$ cat config.mk
export PLATFORM = ihp-sg13g2
export DESIGN_NAME = mem_access
export DESIGN_NICKNAME = d
export VERILOG_FILES = /design/src/rtl/mem_access.sv
export SDC_FILE = /design/constraint.sdc
export NUM_CORES = 1
export LEC_CHECK = 0
export CAP_MARGIN = 10
export CORE_MARGIN = 17
export CORE_UTILIZATION = 35
export DETAILED_ROUTE_END_ITERATION = 16
export DONT_BUFFER_PORTS = 1
export SLEW_MARGIN = 20
export SYNTH_ARGS = -nofsm -noshare
export SYNTH_HDL_FRONTEND = slang
export SYNTH_SLANG_ARGS = --single-unit
$ cat constraint.sdc
create_clock -name clk -period 2.6 [get_ports clk]
set_input_delay 0.39 -clock clk [delete_from_list [all_inputs] [get_ports clk]]
set_output_delay 0.39 -clock clk [all_outputs]
set_load 0.02 [all_outputs]
$ cat src/rtl/mem_access.sv
// mem_access: memory-access stage running a single-outstanding req/ack data-bus transaction,
// aligning/extending load data and registering the l3 writeback triple.
module mem_access #(
    parameter int TIMEOUT = 64
) (
    input  logic        clk,
    input  logic        rst_n,
    input  logic [31:0] alu_q_l2,
    input  logic [31:0] alu_b_l2,
    input  logic [4:0]  rd_l2,
    input  logic        rd_wen_l2,
    input  logic        ins_lb_l2,
    input  logic        ins_lh_l2,
    input  logic        ins_lw_l2,
    input  logic        ins_lbu_l2,
    input  logic        ins_lhu_l2,
    input  logic        ins_sb_l2,
    input  logic        ins_sh_l2,
    input  logic        ins_sw_l2,
    output logic        bus_req,
    output logic        bus_we,
    output logic [31:0] bus_addr,
    output logic [3:0]  bus_be,
    output logic [31:0] bus_wdata,
    input  logic        bus_ack,
    input  logic [31:0] bus_rdata,
    output logic        stall,
    output logic        wb_en,
    output logic [4:0]  wb_rd,
    output logic [31:0] wb_data,
    output logic        mem_err
);
    typedef enum logic {S_IDLE, S_WAIT} state_t;
    state_t      r_state, w_state_nx;
    logic [15:0] r_cnt;
    logic        r_req, r_we, r_err, r_wb_en;
    logic [31:0] r_addr, r_wdata, r_wb_data;
    logic [3:0]  r_be;
    logic [4:0]  r_rd, r_wb_rd;
    logic        r_rd_wen, r_lb, r_lh, r_lbu, r_lhu, r_load;
    logic [1:0]  r_off;
    logic        w_load, w_store, w_mem, w_byte_op, w_half_op, w_mis, w_issue, w_tmo;
    logic [3:0]  w_be;
    logic [31:0] w_wdata, w_ext;
    logic [7:0]  w_byte;
    logic [15:0] w_half;
    assign w_load    = ins_lb_l2 | ins_lh_l2 | ins_lw_l2 | ins_lbu_l2 | ins_lhu_l2;
    assign w_store   = ins_sb_l2 | ins_sh_l2 | ins_sw_l2;
    assign w_mem     = w_load | w_store;
    assign w_byte_op = ins_lb_l2 | ins_lbu_l2 | ins_sb_l2;
    assign w_half_op = ins_lh_l2 | ins_lhu_l2 | ins_sh_l2;
    assign w_mis     = (w_half_op & alu_q_l2[0]) | ((ins_lw_l2 | ins_sw_l2) & (alu_q_l2[1:0] != 2'b00));
    assign w_issue   = w_mem & ~w_mis;
    assign w_tmo     = r_cnt == 16'(TIMEOUT - 1);
    assign w_be      = w_byte_op ? 4'b0001 << alu_q_l2[1:0] :
                       w_half_op ? (alu_q_l2[1] ? 4'b1100 : 4'b0011) : 4'b1111;
    assign w_wdata   = w_byte_op ? {4{alu_b_l2[7:0]}} : w_half_op ? {2{alu_b_l2[15:0]}} : alu_b_l2;
    assign w_byte    = bus_rdata[{r_off, 3'b000} +: 8];
    assign w_half    = bus_rdata[{r_off[1], 4'b0000} +: 16];
    assign w_ext     = r_lb  ? {{24{w_byte[7]}}, w_byte} :
                       r_lbu ? {24'b0, w_byte} :
                       r_lh  ? {{16{w_half[15]}}, w_half} :
                       r_lhu ? {16'b0, w_half} : bus_rdata;
    always_ff @(posedge clk or negedge rst_n) begin
        if (!rst_n) r_state <= S_IDLE;
        else        r_state <= w_state_nx;
    end
    // stall is gated by rst_n so it drops the moment reset is asserted, whatever l2 holds
    always_comb begin
        w_state_nx = r_state;
        stall      = 1'b0;
        if (r_state == S_IDLE) begin
            w_state_nx = w_issue ? S_WAIT : S_IDLE;
            stall      = rst_n & w_issue;
        end else begin
            w_state_nx = (bus_ack | w_tmo) ? S_IDLE : S_WAIT;
            stall      = rst_n & ~bus_ack;
        end
    end
    always_ff @(posedge clk or negedge rst_n) begin
        if (!rst_n) begin
            r_cnt     <= '0;
            r_req     <= 1'b0;
            r_we      <= 1'b0;
            r_addr    <= '0;
            r_be      <= '0;
            r_wdata   <= '0;
            r_off     <= '0;
            r_rd      <= '0;
            r_rd_wen  <= 1'b0;
            r_lb      <= 1'b0;
            r_lh      <= 1'b0;
            r_lbu     <= 1'b0;
            r_lhu     <= 1'b0;
            r_load    <= 1'b0;
            r_err     <= 1'b0;
            r_wb_en   <= 1'b0;
            r_wb_rd   <= '0;
            r_wb_data <= '0;
        end else begin
            r_err <= 1'b0;
            if (r_state == S_IDLE) begin
                if (!w_mem) begin
                    r_wb_en   <= rd_wen_l2 & (rd_l2 != 5'd0);
                    r_wb_rd   <= rd_l2;
                    r_wb_data <= alu_q_l2;
                end else if (w_mis) begin
                    r_wb_en <= 1'b0;
                    r_err   <= 1'b1;
                end else begin
                    r_req    <= 1'b1;
                    r_we     <= w_store;
                    r_addr   <= {alu_q_l2[31:2], 2'b00};
                    r_be     <= w_be;
                    r_wdata  <= w_wdata;
                    r_off    <= alu_q_l2[1:0];
                    r_rd     <= rd_l2;
                    r_rd_wen <= rd_wen_l2;
                    r_lb     <= ins_lb_l2;
                    r_lh     <= ins_lh_l2;
                    r_lbu    <= ins_lbu_l2;
                    r_lhu    <= ins_lhu_l2;
                    r_load   <= w_load;
                    r_cnt    <= '0;
                    r_wb_en  <= 1'b0;
                end
            end else if (bus_ack) begin
                r_req     <= 1'b0;
                r_wb_en   <= r_load & r_rd_wen & (r_rd != 5'd0);
                r_wb_rd   <= r_rd;
                r_wb_data <= w_ext;
            end else begin
                r_wb_en <= 1'b0;
                r_cnt   <= r_cnt + 16'd1;
                if (w_tmo) begin
                    r_req <= 1'b0;
                    r_err <= 1'b1;
                end
            end
        end
    end
    assign bus_req   = r_req;
    assign bus_we    = r_we;
    assign bus_addr  = r_addr;
    assign bus_be    = r_be;
    assign bus_wdata = r_wdata;
    assign wb_en     = r_wb_en;
    assign wb_rd     = r_wb_rd;
    assign wb_data   = r_wb_data;
    assign mem_err   = r_err;
endmodule

==> results of run 1 <==
final cells by class:
| class | instances | area [µm²] |
|---|---|---|
| tie | 2 | 14.52 |
| clock inverter | 9 | 48.99 |
| fill | 2106 | 20980 |
| multi-input combinational | 451 | 5162 |
| inverter | 12 | 65.32 |
| clock buffer | 49 | 1504 |
| timing repair buffer | 62 | 455.4 |
| sequential | 137 | 6711 |
power by group through the flow:
stage / logic [µW] / clock network, µW / registers (µW)
3_3_place_gp: 772 / 0 / 4190
3_5_place_dp: 800 / 0 / 4180
2_1_floorplan: 689 / 0 / 4010
4_1_cts: 795 / 2640 / 4170
5_1_grt: 883 / 2750 / 4210
6_report: 795 / 2610 / 4140
layer usage:
layer	global-route usage, %	routed length (µm)
Metal2	18.64	14720
Metal3	12.50	13250
Metal4	0.06978	1046
Metal5	0	0
worst reg2reg max path, stage delays in order (launching register included):
cell      delay (ps)
dfrbpq_1         270
buf_1            250
nand3b_1         130
nand3_1          250
buf_1            180
buf_1            160
a21oi_1          120
o21ai_1           90
sequential cells by signal, summed over array words and instances, names as in the netlist, 2 cells and up:
name	flops
bus_addr	30
bus_be	4
bus_wdata	32
r_cnt	16
r_off	2
r_rd	5
wb_data	32
wb_rd	5
per-stage QoR:
stage | cells | util [%] | cell area (µm²)
floorplan | 655 | - | 12540
global placement | 664 | 35.51 | 12410
detailed placement | 664 | 35.51 | 12410
CTS | 722 | 39.96 | 13960
global route | 722 | 39.96 | 13960
finish | 722 | 39.96 | 13960
cell families (layout without fill, tap and decap cells):
family                 after synthesis  after routing  synth area share [%]
buffers and inverters               65            132                 5.225
AND/OR/NAND/NOR                    168            168                 11.48
flip-flops                         137            137                 53.54
other                                1              2               0.05790
multiplexers                        90             90                 14.14
AO/OA/AOI/OAI                      181            181                 14.17
XOR/XNOR                            12             12                 1.389
placed cells by master (no fill, tap or decap):
master,n
xor2_1,7
nor2_1,35
a221oi_1,10
o21ai_1,82
nand2_1,64
nor3_1,3
nor4_1,4
or3_1,4
a21o_1,20
buf_16,16
nor2b_1,22
buf_1,59
dfrbpq_1,137
nor4_2,2
nor3_2,4
nand2b_1,4
nor2_2,2
a22oi_1,1
xnor2_1,5
or2_1,3
inv_1,21
nand4_1,4
a21oi_2,1
mux4_1,7
and2_1,2
nand3_1,13
a21oi_1,67
nand3b_1,2
mux2_1,83
buf_8,33
tielo,2
buf_2,3
final timing paths:
kind | startpoint | end | slack [ps] | cells after the start
max in group asynchronous | rst_n | r_cnt[10] | 2370 | 0
min reg2reg | r_load | r_load | 300 | 2
max reg2reg | r_off[1] | wb_data[11] | 1020 | 7
min in group clk | alu_q_l2[23] | bus_addr[23] | 150 | 1
max | r_state | stall | 790 | 4
min | rst_n | bus_addr[11] | 140 | 0
cell usage after synthesis, types with 3 or more instances:
cell,n
a21o_1,20
a21oi_1,67
a221oi_1,10
buf_1,18
buf_2,19
buf_4,10
buf_8,6
dfrbpq_1,137
inv_1,12
mux2_1,83
mux4_1,7
nand2_1,64
nand2b_1,4
nand3_1,13
nand4_1,4
nor2_1,35
nor2b_1,22
nor3_1,3
nor3_2,4
nor4_1,4
o21ai_1,82
or2_1,3
or3_1,4
xnor2_1,5
xor2_1,7
==> impl_results.md, run 1 <==
* Place WS at 779.8 ps
* Largest net degree at the start of global routing at 139
* Max cap viols at 0
* Hold WS at 135.9 ps
* Minimum clock period at roughly 1800 ps
* Post-route setup TNS at 0 ps
* Initial core utilization at 35.88%
* Ys Warns at 1
* Hold Vio Cnt, Final at 0
* Slew margin rel. at 84.92%
* CTS tree: done
* Sw frac at around 23%
* Reg clk slew, reported paths at 20 ps
* Top FF cell, synth: dfrbpq_1
* CORE AREA at 34940 µm²
* Crit-path leading delay family: simple AND/OR/NAND/NOR gates
* Avg Inst Size Synth at 19.17 µm²
* Switch Pwr at 1743 µW
* Largest stage delay, worst path at ~350 ps
* DR WL/cell at 40.20 µm
* Synth top area cells: dfrbpq_1 (54%), mux2_1 (12%), o21ai_1 (5.9%)
* I/O pin count at 223
* Clock tree buffer depth at 3
* Pint at 5808 µW
* Vias at 5039
* Share of layout cells above drive strength 1 at under 10%
* GPL Wtd Cong at around 0.54
* CP max stage cell: nor2b_1
* DR iter-0 viols at between 200 and 300
* Worst path cell trace: buf_1 > nor2b_1 > o21ai_1 > inv_1
* Sequential element share of the synthesized area at 53.54%
* Synth Instances at 654
* First-pass GRT wire length at 42420 µm
* CP endpoint kind: output port
* CTS resizes at 0
* Total GRT Usage at 7.635%
* Synth area leader: dfrbpq_1
* Distinct cells, synth at 32
* Tightest Hold Check Type: in -> async
* Yosys top cell area share at 53.54%
* Clock latency on the worst-skew pair at 370 ps
* H-tree levels at 5
* Synth Register Bits at 137
* Routed Antenna Nets at 0
* Clock Tree Root: buf_8
* Max-fanout violation count at 1
* Fin nets at around 830
* # Taps at 0
* Die Y at 223.3 µm
* CP required at 2210 ps
* Die width at ~220 µm
* Slew @ Worst Pin at 378.1 ps
* Peak supply drop at 3.774 mV
* Area Growth Syn to Fin at 11.38%
* CP bufs+invs at 2
* Total grt overflow at 0
* CTS sink cnt at 137
* Routed vias/inst at 6.979
* Status: complete, but fails checks
* # DRC at 0
* PwrDens at 540.9 nW/µm²
* Final worst slack at between 700 and 800 ps
* Via count of the first global-routing pass at 5231
* Power Total at 7553 µW
* CTS buffer count at 49
* # rows at roughly 50
* Post-Syn Area at 12540 µm²
* Final Max Slew Viols at 0
* # setup viols final at 0
* Clock power share at between 30% and 40%
* Pleak at approximately 1.4 µW
* Crit path max fanout at 8
* CTS Hold Bufs at 0
* Final wirelength at around 29000 µm
* Logic pwr share at 10.5%
* Type of origin of the critical path: register
* Post-CTS Setup Inserts at 0
* Ant diodes at 0
* Hpwl dp at 22760 µm
* Layout Skew at around 8.4 ps
* Worst EP arrival at 1420 ps
* Initial antenna violation count at 0
* RSZ-0062 raised after global routing: false
* Critical path type: reg -> out
* Sequential power share at 54.9%
* Fmax at 553.6 MHz
* Failing checks: max-fanout violations
* IO buf count at 0
* Final period utilization at 69.48%
* First-pass DRT Iterations at 4
* Die area at approximately 50000 µm²
Note: power is estimated with default switching activity, not from simulation.
==> inputs of run 2 (changes only) <==
ABC_AREA = 1   (was not set)
clock period = 1.67 ns   (was 2.6 ns; I/O delays follow)
==> run 2 against run 1 <==
Effect of this change: the run ends with negative hold slack, max-fanout violations unresolved; sequential share of layout area decreased by 3.0 points; setup slack got worse by 610 ps; combinational power increased by 62%; worst hold slack got worse by 140 ps; register-to-register slack got worse by 750 ps; count of clock-buffer cells in the layout unchanged; utilization increased by 1.1 points; first-iteration DRC count increased by 29%; die area increased by 3.0%; critical path depth increased by 3; largest cell class unchanged; largest power group unchanged.
==> impl_results.md, run 2 <==
* Final wirelength at 31830 µm (+9.7%)
* Minimum clock period at ~1500 ps
* Sequential element share of the synthesized area at 51.71% (-1.8 points)
* Vias at 6127 (+22%)
* Via count of the first global-routing pass at 6158 (+18%)
* Commonest non-fill, non-tap cells in the layout: o21ai_1 (227), dfrbpq_1 (137), inv_1 (135)
* Worst reg2reg path startpoint: r_off[1]
* Initial antenna violation count at 0 (unchanged)
* Final period utilization at 88.76%
* Synth Register Bits at 137 (unchanged)
* H-tree levels at 5 (unchanged)
* Max-fanout violation count at 1 (unchanged)
* Largest net degree at the start of global routing at 139 (unchanged)
* Routed Antenna Nets at 0 (unchanged)
* Failing checks: negative hold slack, max-fanout violations
* # setup viols final at 0 (unchanged)
* Status: complete, but fails checks
* CORE AREA at 36290 µm² (+3.9%)
* CP required at 1420 ps (-790 ps)
* Worst EP arrival at 1230 ps (-190 ps)
* Avg Inst Size Synth at 15.18 µm² (-21%)
* CTS buffer count at 49 (unchanged)
* # DRC at 0 (unchanged)
* Most common cell after layout, fill and taps aside: o21ai_1
* Origin of the worst setup path: r_state
* First-pass DRT Iterations at 4 (unchanged)
* Largest stage delay, worst path at 250 ps (-100 ps)
* Ant diodes at 0 (unchanged)
* # Taps at 0 (unchanged)
* Share of layout cells above drive strength 1 at 9.524% (+1.1 points)
* CTS tree: done
* Final worst slack at 187.8 ps (-605.7 ps)
* # rows at 50 (+2.0%)
* Cell with the most instances after synthesis: o21ai_1
* Tightest Hold Check Type: in -> async
* Crit path max fanout at 5 (-3)
* Synth Instances at 855 (+31%)
* Hold WS at -1.560 ps (-137.5 ps)
* Top FF cell, synth: dfrbpq_1
* Post-route cell area at 14900 µm² (+6.7%)
* Post-route setup TNS at 0 ps (unchanged)
* CP endpoint kind: output port
* Final Max Slew Viols at 0 (unchanged)
* Slew margin rel. at 86.34% (+1.4 points)
* Synth area leader: dfrbpq_1
* Total grt overflow at 0 (unchanged)
* Area Growth Syn to Fin at 14.76%
* Place WS at 198.1 ps (-581.7 ps)
* Hold Vio Cnt, Final at 5 (+5)
* Total GRT Usage at 8.030% (+0.39 points)
* Type of origin of the critical path: register
* Die width at 226.6 µm (+1.5%)
* Fmax at 674.7 MHz
* Most frequent cell on the critical path: inv_2
* Peak supply drop at 9.926 mV (+160%)
* Clock latency on the worst-skew pair at 370 ps (about the same)
* Distinct cells, synth at 29 (-9.4%)
* Clock tree buffer depth at 3 (unchanged)
* Fin nets at 1072 (+29%)
* Reg2reg setup slack at 270 ps (-750 ps)
* Routed vias/inst at 6.343 (-9.1%)
* Ys Warns at 1 (unchanged)
* GPL Wtd Cong at 0.5495 (+1.1%)
* I/O pin count at 223 (unchanged)
* Layout Skew at 9.527 ps (+1.162 ps)
* Post-DP Area at 13020 µm² (+4.9%)
* Synth top area cells: dfrbpq_1 (52%), o21ai_1 (16%), nand2_1 (6.4%)
* Reg clk slew, reported paths at 30 ps (about the same)
* Slew @ Worst Pin at 342.5 ps (-35.55 ps)
* Pleak at 1.427 µW (+1.4%)
* Yosys top cell area share at 51.71% (-1.8 points)
* Fin util at 41.05% (+1.1 points)
* Initial core utilization at 35.77% (-0.11 points)
* Die area at 51340 µm² (+3.0%)
* Critical path type: reg -> out
* First-pass GRT wire length at 46320 µm (+9.2%)
* Post-Syn Area at 12980 µm² (+3.5%)
* DR iter-0 viols at 365 (+29%)
* DR WL/cell at 32.95 µm (-18%)
* RSZ-0062 raised after global routing: false
* PwrDens at 797.0 nW/µm² (+47%)
* FILL cells at 2248 (+6.7%)
* Die Y at 226.6 µm (+1.5%)
* CP max stage cell: dfrbpq_1
* Clock Tree Root: buf_8
* IO buf count at 0 (unchanged)
* Worst path cell trace: inv_2 > nand3_1 > nand2_2 > nor2b_2 > inv_2 > nor2b_1 > buf_8
* Hpwl dp at 24870 µm (+9.3%)
* CTS sink cnt at 137 (unchanged)
* Max cap viols at 0 (unchanged)
* Commonest cells post-synth: o21ai_1 (227), dfrbpq_1 (137), inv_1 (127)
run 2: worst max-delay path, delay by kind of cell, from the launching register on:
family / cells / cell delay (ps)
simple gates: 4 / 370
flops: 1 / 250
buf+inv: 3 / 250
run 2: through the flow:
| step | power (µW) | std cells | hold slack, ps |
|---|---|---|---|
| finish | 11870 | 966 | -1.560 |
| global route | 12330 | 966 | 4.855 |
| CTS | 11940 | 963 | 0.2725 |
| detailed placement | 7807 | 887 | 293.9 |
| global placement | 7781 | 887 | 282.3 |
| floorplan | 7305 | 856 | 261.8 |
run 2: kinds of logic after synthesis:
logic type / count (synthesis) / share of synthesized area, %
compound gates: 321 / 22.77
buf+inv: 189 / 10.68
flops: 137 / 51.71
mux: 18 / 2.516
other cells: 1 / 0.05591
simple gates: 189 / 12.27
run 2: final cells by class:
cell class / count / area (µm²) / share of cell area, %
Clock inverter: 9 / 48.99 / 0.3289
Sequential cell: 137 / 6711 / 45.05
Clock buffer: 49 / 1504 / 10.10
Timing Repair Buffer: 110 / 1020 / 6.845
Multi-Input combinational cell: 528 / 4875 / 32.73
Inverter: 131 / 722.1 / 4.848
Tie cell: 2 / 14.52 / 0.09744
run 2: final timing paths:
check	cells past startpoint	endpoint
setup / recovery	7	stall
hold / removal	0	wb_data[16]
setup reg to reg	8	wb_data[13]
hold reg to reg	2	r_cnt[3]
max in group asynchronous	0	bus_wdata[12]
min in group clk	2	bus_wdata[3]
run 2: power by group:
group / switching (µW) / internal, µW / total (µW)
clock: 1220 / 2850 / 4070
sequential: 918 / 5590 / 6510
combinational: 770 / 522 / 1290
total: 2900 / 8970 / 11900
run 2: metal layers:
layer | track usage, % | vias to the layer above | share of wire (%) | routed length (µm)
Metal2 | 18.69 | 2851 | 50 | 15760
Metal4 | 0.01704 | 2 | 2.3 | 738
Metal1 | - | 3137 | - | -
Metal5 | 0 | - | 0.013 | 4
Metal3 | 13.88 | 137 | 48 | 15330
run 2: timing repair:
action                                  CTS  global route
hold buffers                             18             1
endpoints found under the setup margin    0             1
resized for setup                         0             1
setup buffers                             0             2
hold endpoints to repair                 19             1
==> inputs of run 3 (changes only) <==
CORE_UTILIZATION = 39   (was 35)
==> run 3 against run 2 <==
Effect of this change: final cell count is the same; the run ends with max-fanout violations unresolved; flip-flop and latch count is the same; critical endpoint unchanged; sequential power is essentially flat; routed wire length shrank 2.6%; power shrank 0.22%; clock skew shrank 1.6 ps; largest cell class unchanged; largest power group unchanged; highest routed layer is now Metal4; critical path depth is the same; via count shrank 0.13%; count of clock-buffer cells in the layout is the same; setup slack lost 65 ps; sequential share of layout area shrank 0.060 points; clock power is essentially flat.
==> impl_results.md, run 3 (synthesis results as in run 2) <==
* Status: complete, but fails checks
* Failing checks: max-fanout violations
* Commonest non-fill, non-tap cells in the layout: o21ai_1 (227), dfrbpq_1 (137), inv_1 (136)
* Hold WS at 11.47 ps (+13.03 ps)
* Die width at 216.4 µm (-4.5%)
* Share of layout cells above drive strength 1 at 9.627% (+0.10 points)
* Largest stage delay, worst path at 270 ps (+20 ps)
* Fmax at 646.2 MHz (-4.2%)
* # rows at 47 (-6.0%)
* PwrDens at 794.2 nW/µm² (-0.36%)
* Slew @ Worst Pin at 308.4 ps (-34.17 ps)
* Routed vias/inst at 6.334 (-0.13%)
* Crit path max fanout at 7 (+2)
* Slew margin rel. at 87.70% (+1.4 points)
* Worst path cell trace: inv_1 > nand3_1 > nand2_2 > nor2b_2 > inv_2 > nor2b_1 > buf_8
* Post-route setup TNS at 0 ps (unchanged)
* Max cap viols at 0 (unchanged)
* Area Growth Syn to Fin at 14.91%
* Largest net degree at the start of global routing at 139 (unchanged)
* Final period utilization at 92.66% (+3.9 points)
* Via count of the first global-routing pass at 6217 (+0.96%)
* Clock tree buffer depth at 3 (unchanged)
* Initial antenna violation count at 0 (unchanged)
* Total grt overflow at 0 (unchanged)
* Die area at 46840 µm² (-8.8%)
* Ant diodes at 0 (unchanged)
* CTS sink cnt at 137 (unchanged)
* FILL cells at 1950 (-13%)
* Final wirelength at 31000 µm (-2.6%)
* Reg2reg setup slack at 250 ps (-20 ps)
* Vias at 6119 (-0.13%)
* RSZ-0062 raised after global routing: false
* Critical path type: reg -> out
* Pleak at 1.177 µW (-17%)
* End of the worst register-to-register path: wb_data[5]
* First-pass DRT Iterations at 5 (+1)
* Max-fanout violation count at 1 (unchanged)
* # DRC at 0 (unchanged)
* GPL Wtd Cong at 0.5900 (+7.4%)
* Worst EP arrival at 1300 ps (+70 ps)
* CP endpoint kind: output port
* Crit-path leading delay family: simple AND/OR/NAND/NOR gates
* CP required at 1420 ps (about the same)
* Worst reg2reg path startpoint: r_state
* Hold Vio Cnt, Final at 0 (-5)
* IO buf count at 0 (unchanged)
* I/O pin count at 223 (unchanged)
* Clock Tree Root: buf_8
* Most common cell after layout, fill and taps aside: o21ai_1
* # setup viols final at 0 (unchanged)
* Final Max Slew Viols at 0 (unchanged)
* CORE AREA at 32320 µm² (-11%)
* Tightest Hold Check Type: in -> async
* Layout Skew at 7.879 ps (-1.648 ps)
* Minimum clock period at 1547 ps (+65.25 ps)
* Reg2reg path depth at 7 (-1)
* H-tree levels at 5 (unchanged)
* Type of origin of the critical path: register
* CTS buffer count at 49 (unchanged)
* DR WL/cell at 32.09 µm (-2.6%)
* CP max stage cell: dfrbpq_1
* Reg clk slew, reported paths at 30 ps (about the same)
* Initial core utilization at 40.16% (+4.4 points)
* CP bufs+invs at 3 (unchanged)
* Clock latency on the worst-skew pair at 370 ps (about the same)
* # Taps at 0 (unchanged)
* CTS tree: done
* Peak supply drop at 20.12 mV (+100%)
* Fin nets at 1072 (unchanged)
* Total GRT Usage at 8.677% (+0.65 points)
* Die Y at 216.4 µm (-4.5%)
* Routed Antenna Nets at 0 (unchanged)
* Hpwl dp at 24040 µm (-3.3%)
* First-pass GRT wire length at 46170 µm (-0.33%)
* DR iter-0 viols at 352 (-3.6%)
## run 3: where the power goes
group	internal [µW]	total, µW	switching [µW]
registers	5590	6490	897
logic	523	1290	764
clock network	2850	4070	1220
total	8970	11800	2880
## run 3: worst max-delay path by stage
stage / from / end / slack (ps) / cells after the start
finish: r_state / stall / 120 / 7
global route: r_state / stall / 20 / 7
CTS: r_state / stall / 100 / 7
detailed placement: ins_lhu_l2 / wb_data[16] / 200 / 10
global placement: ins_lhu_l2 / wb_data[13] / 220 / 10
floorplan: ins_lhu_l2 / stall / 500 / 9
## run 3: stage by stage
step | instances | area, µm² | util [%] | setup slack (ps) | power, µW
6_report | 966 | 14920 | 46.15 | 122.5 | 11850
5_1_grt | 966 | 14920 | 46.15 | 22.66 | 12310
4_1_cts | 962 | 14850 | 45.95 | 102.2 | 11910
3_5_place_dp | 885 | 13000 | 40.21 | 201.0 | 7786
3_3_place_gp | 885 | 13000 | 40.21 | 219.3 | 7760
2_1_floorplan | 856 | 12990 | - | 495.1 | 7305
## run 3: what timing repair did
action,in CTS,in global routing
setup endpoints to repair,1,0
resized for setup,0,0
setup buffers,1,0
hold buffers,18,4
hold endpoints to repair,18,4
## run 3: final cells by class
class                   count  area, µm²  share of cell area, %
multi-input cells         528       4875                  32.68
clock buffers              49       1504                  10.08
tie cells                   2      14.52                0.09731
inverters                 131      720.3                  4.829
flip-flops and latches    137       6711                  44.99
clock inverters             9      48.99                 0.3284
repair buffers            110       1041                  6.982
## run 3: worst reg2reg max path: cells and delay by family (launching register included)
kind / cells / stage delay [ps]
DFF: 1 / 250
buffers and inverters: 4 / 710
and+or+nand+nor: 2 / 260
AOI/OAI and AO/OA: 1 / 80
## run 3: layer usage
metal | vias up | track usage, % | wire length [µm]
Metal1 | 3135 | - | -
Metal2 | 2891 | 19.98 | 15390
Metal3 | 93 | 15.21 | 15160
Metal4 | 0 | 0 | 448
Metal5 | - | 0 | 0
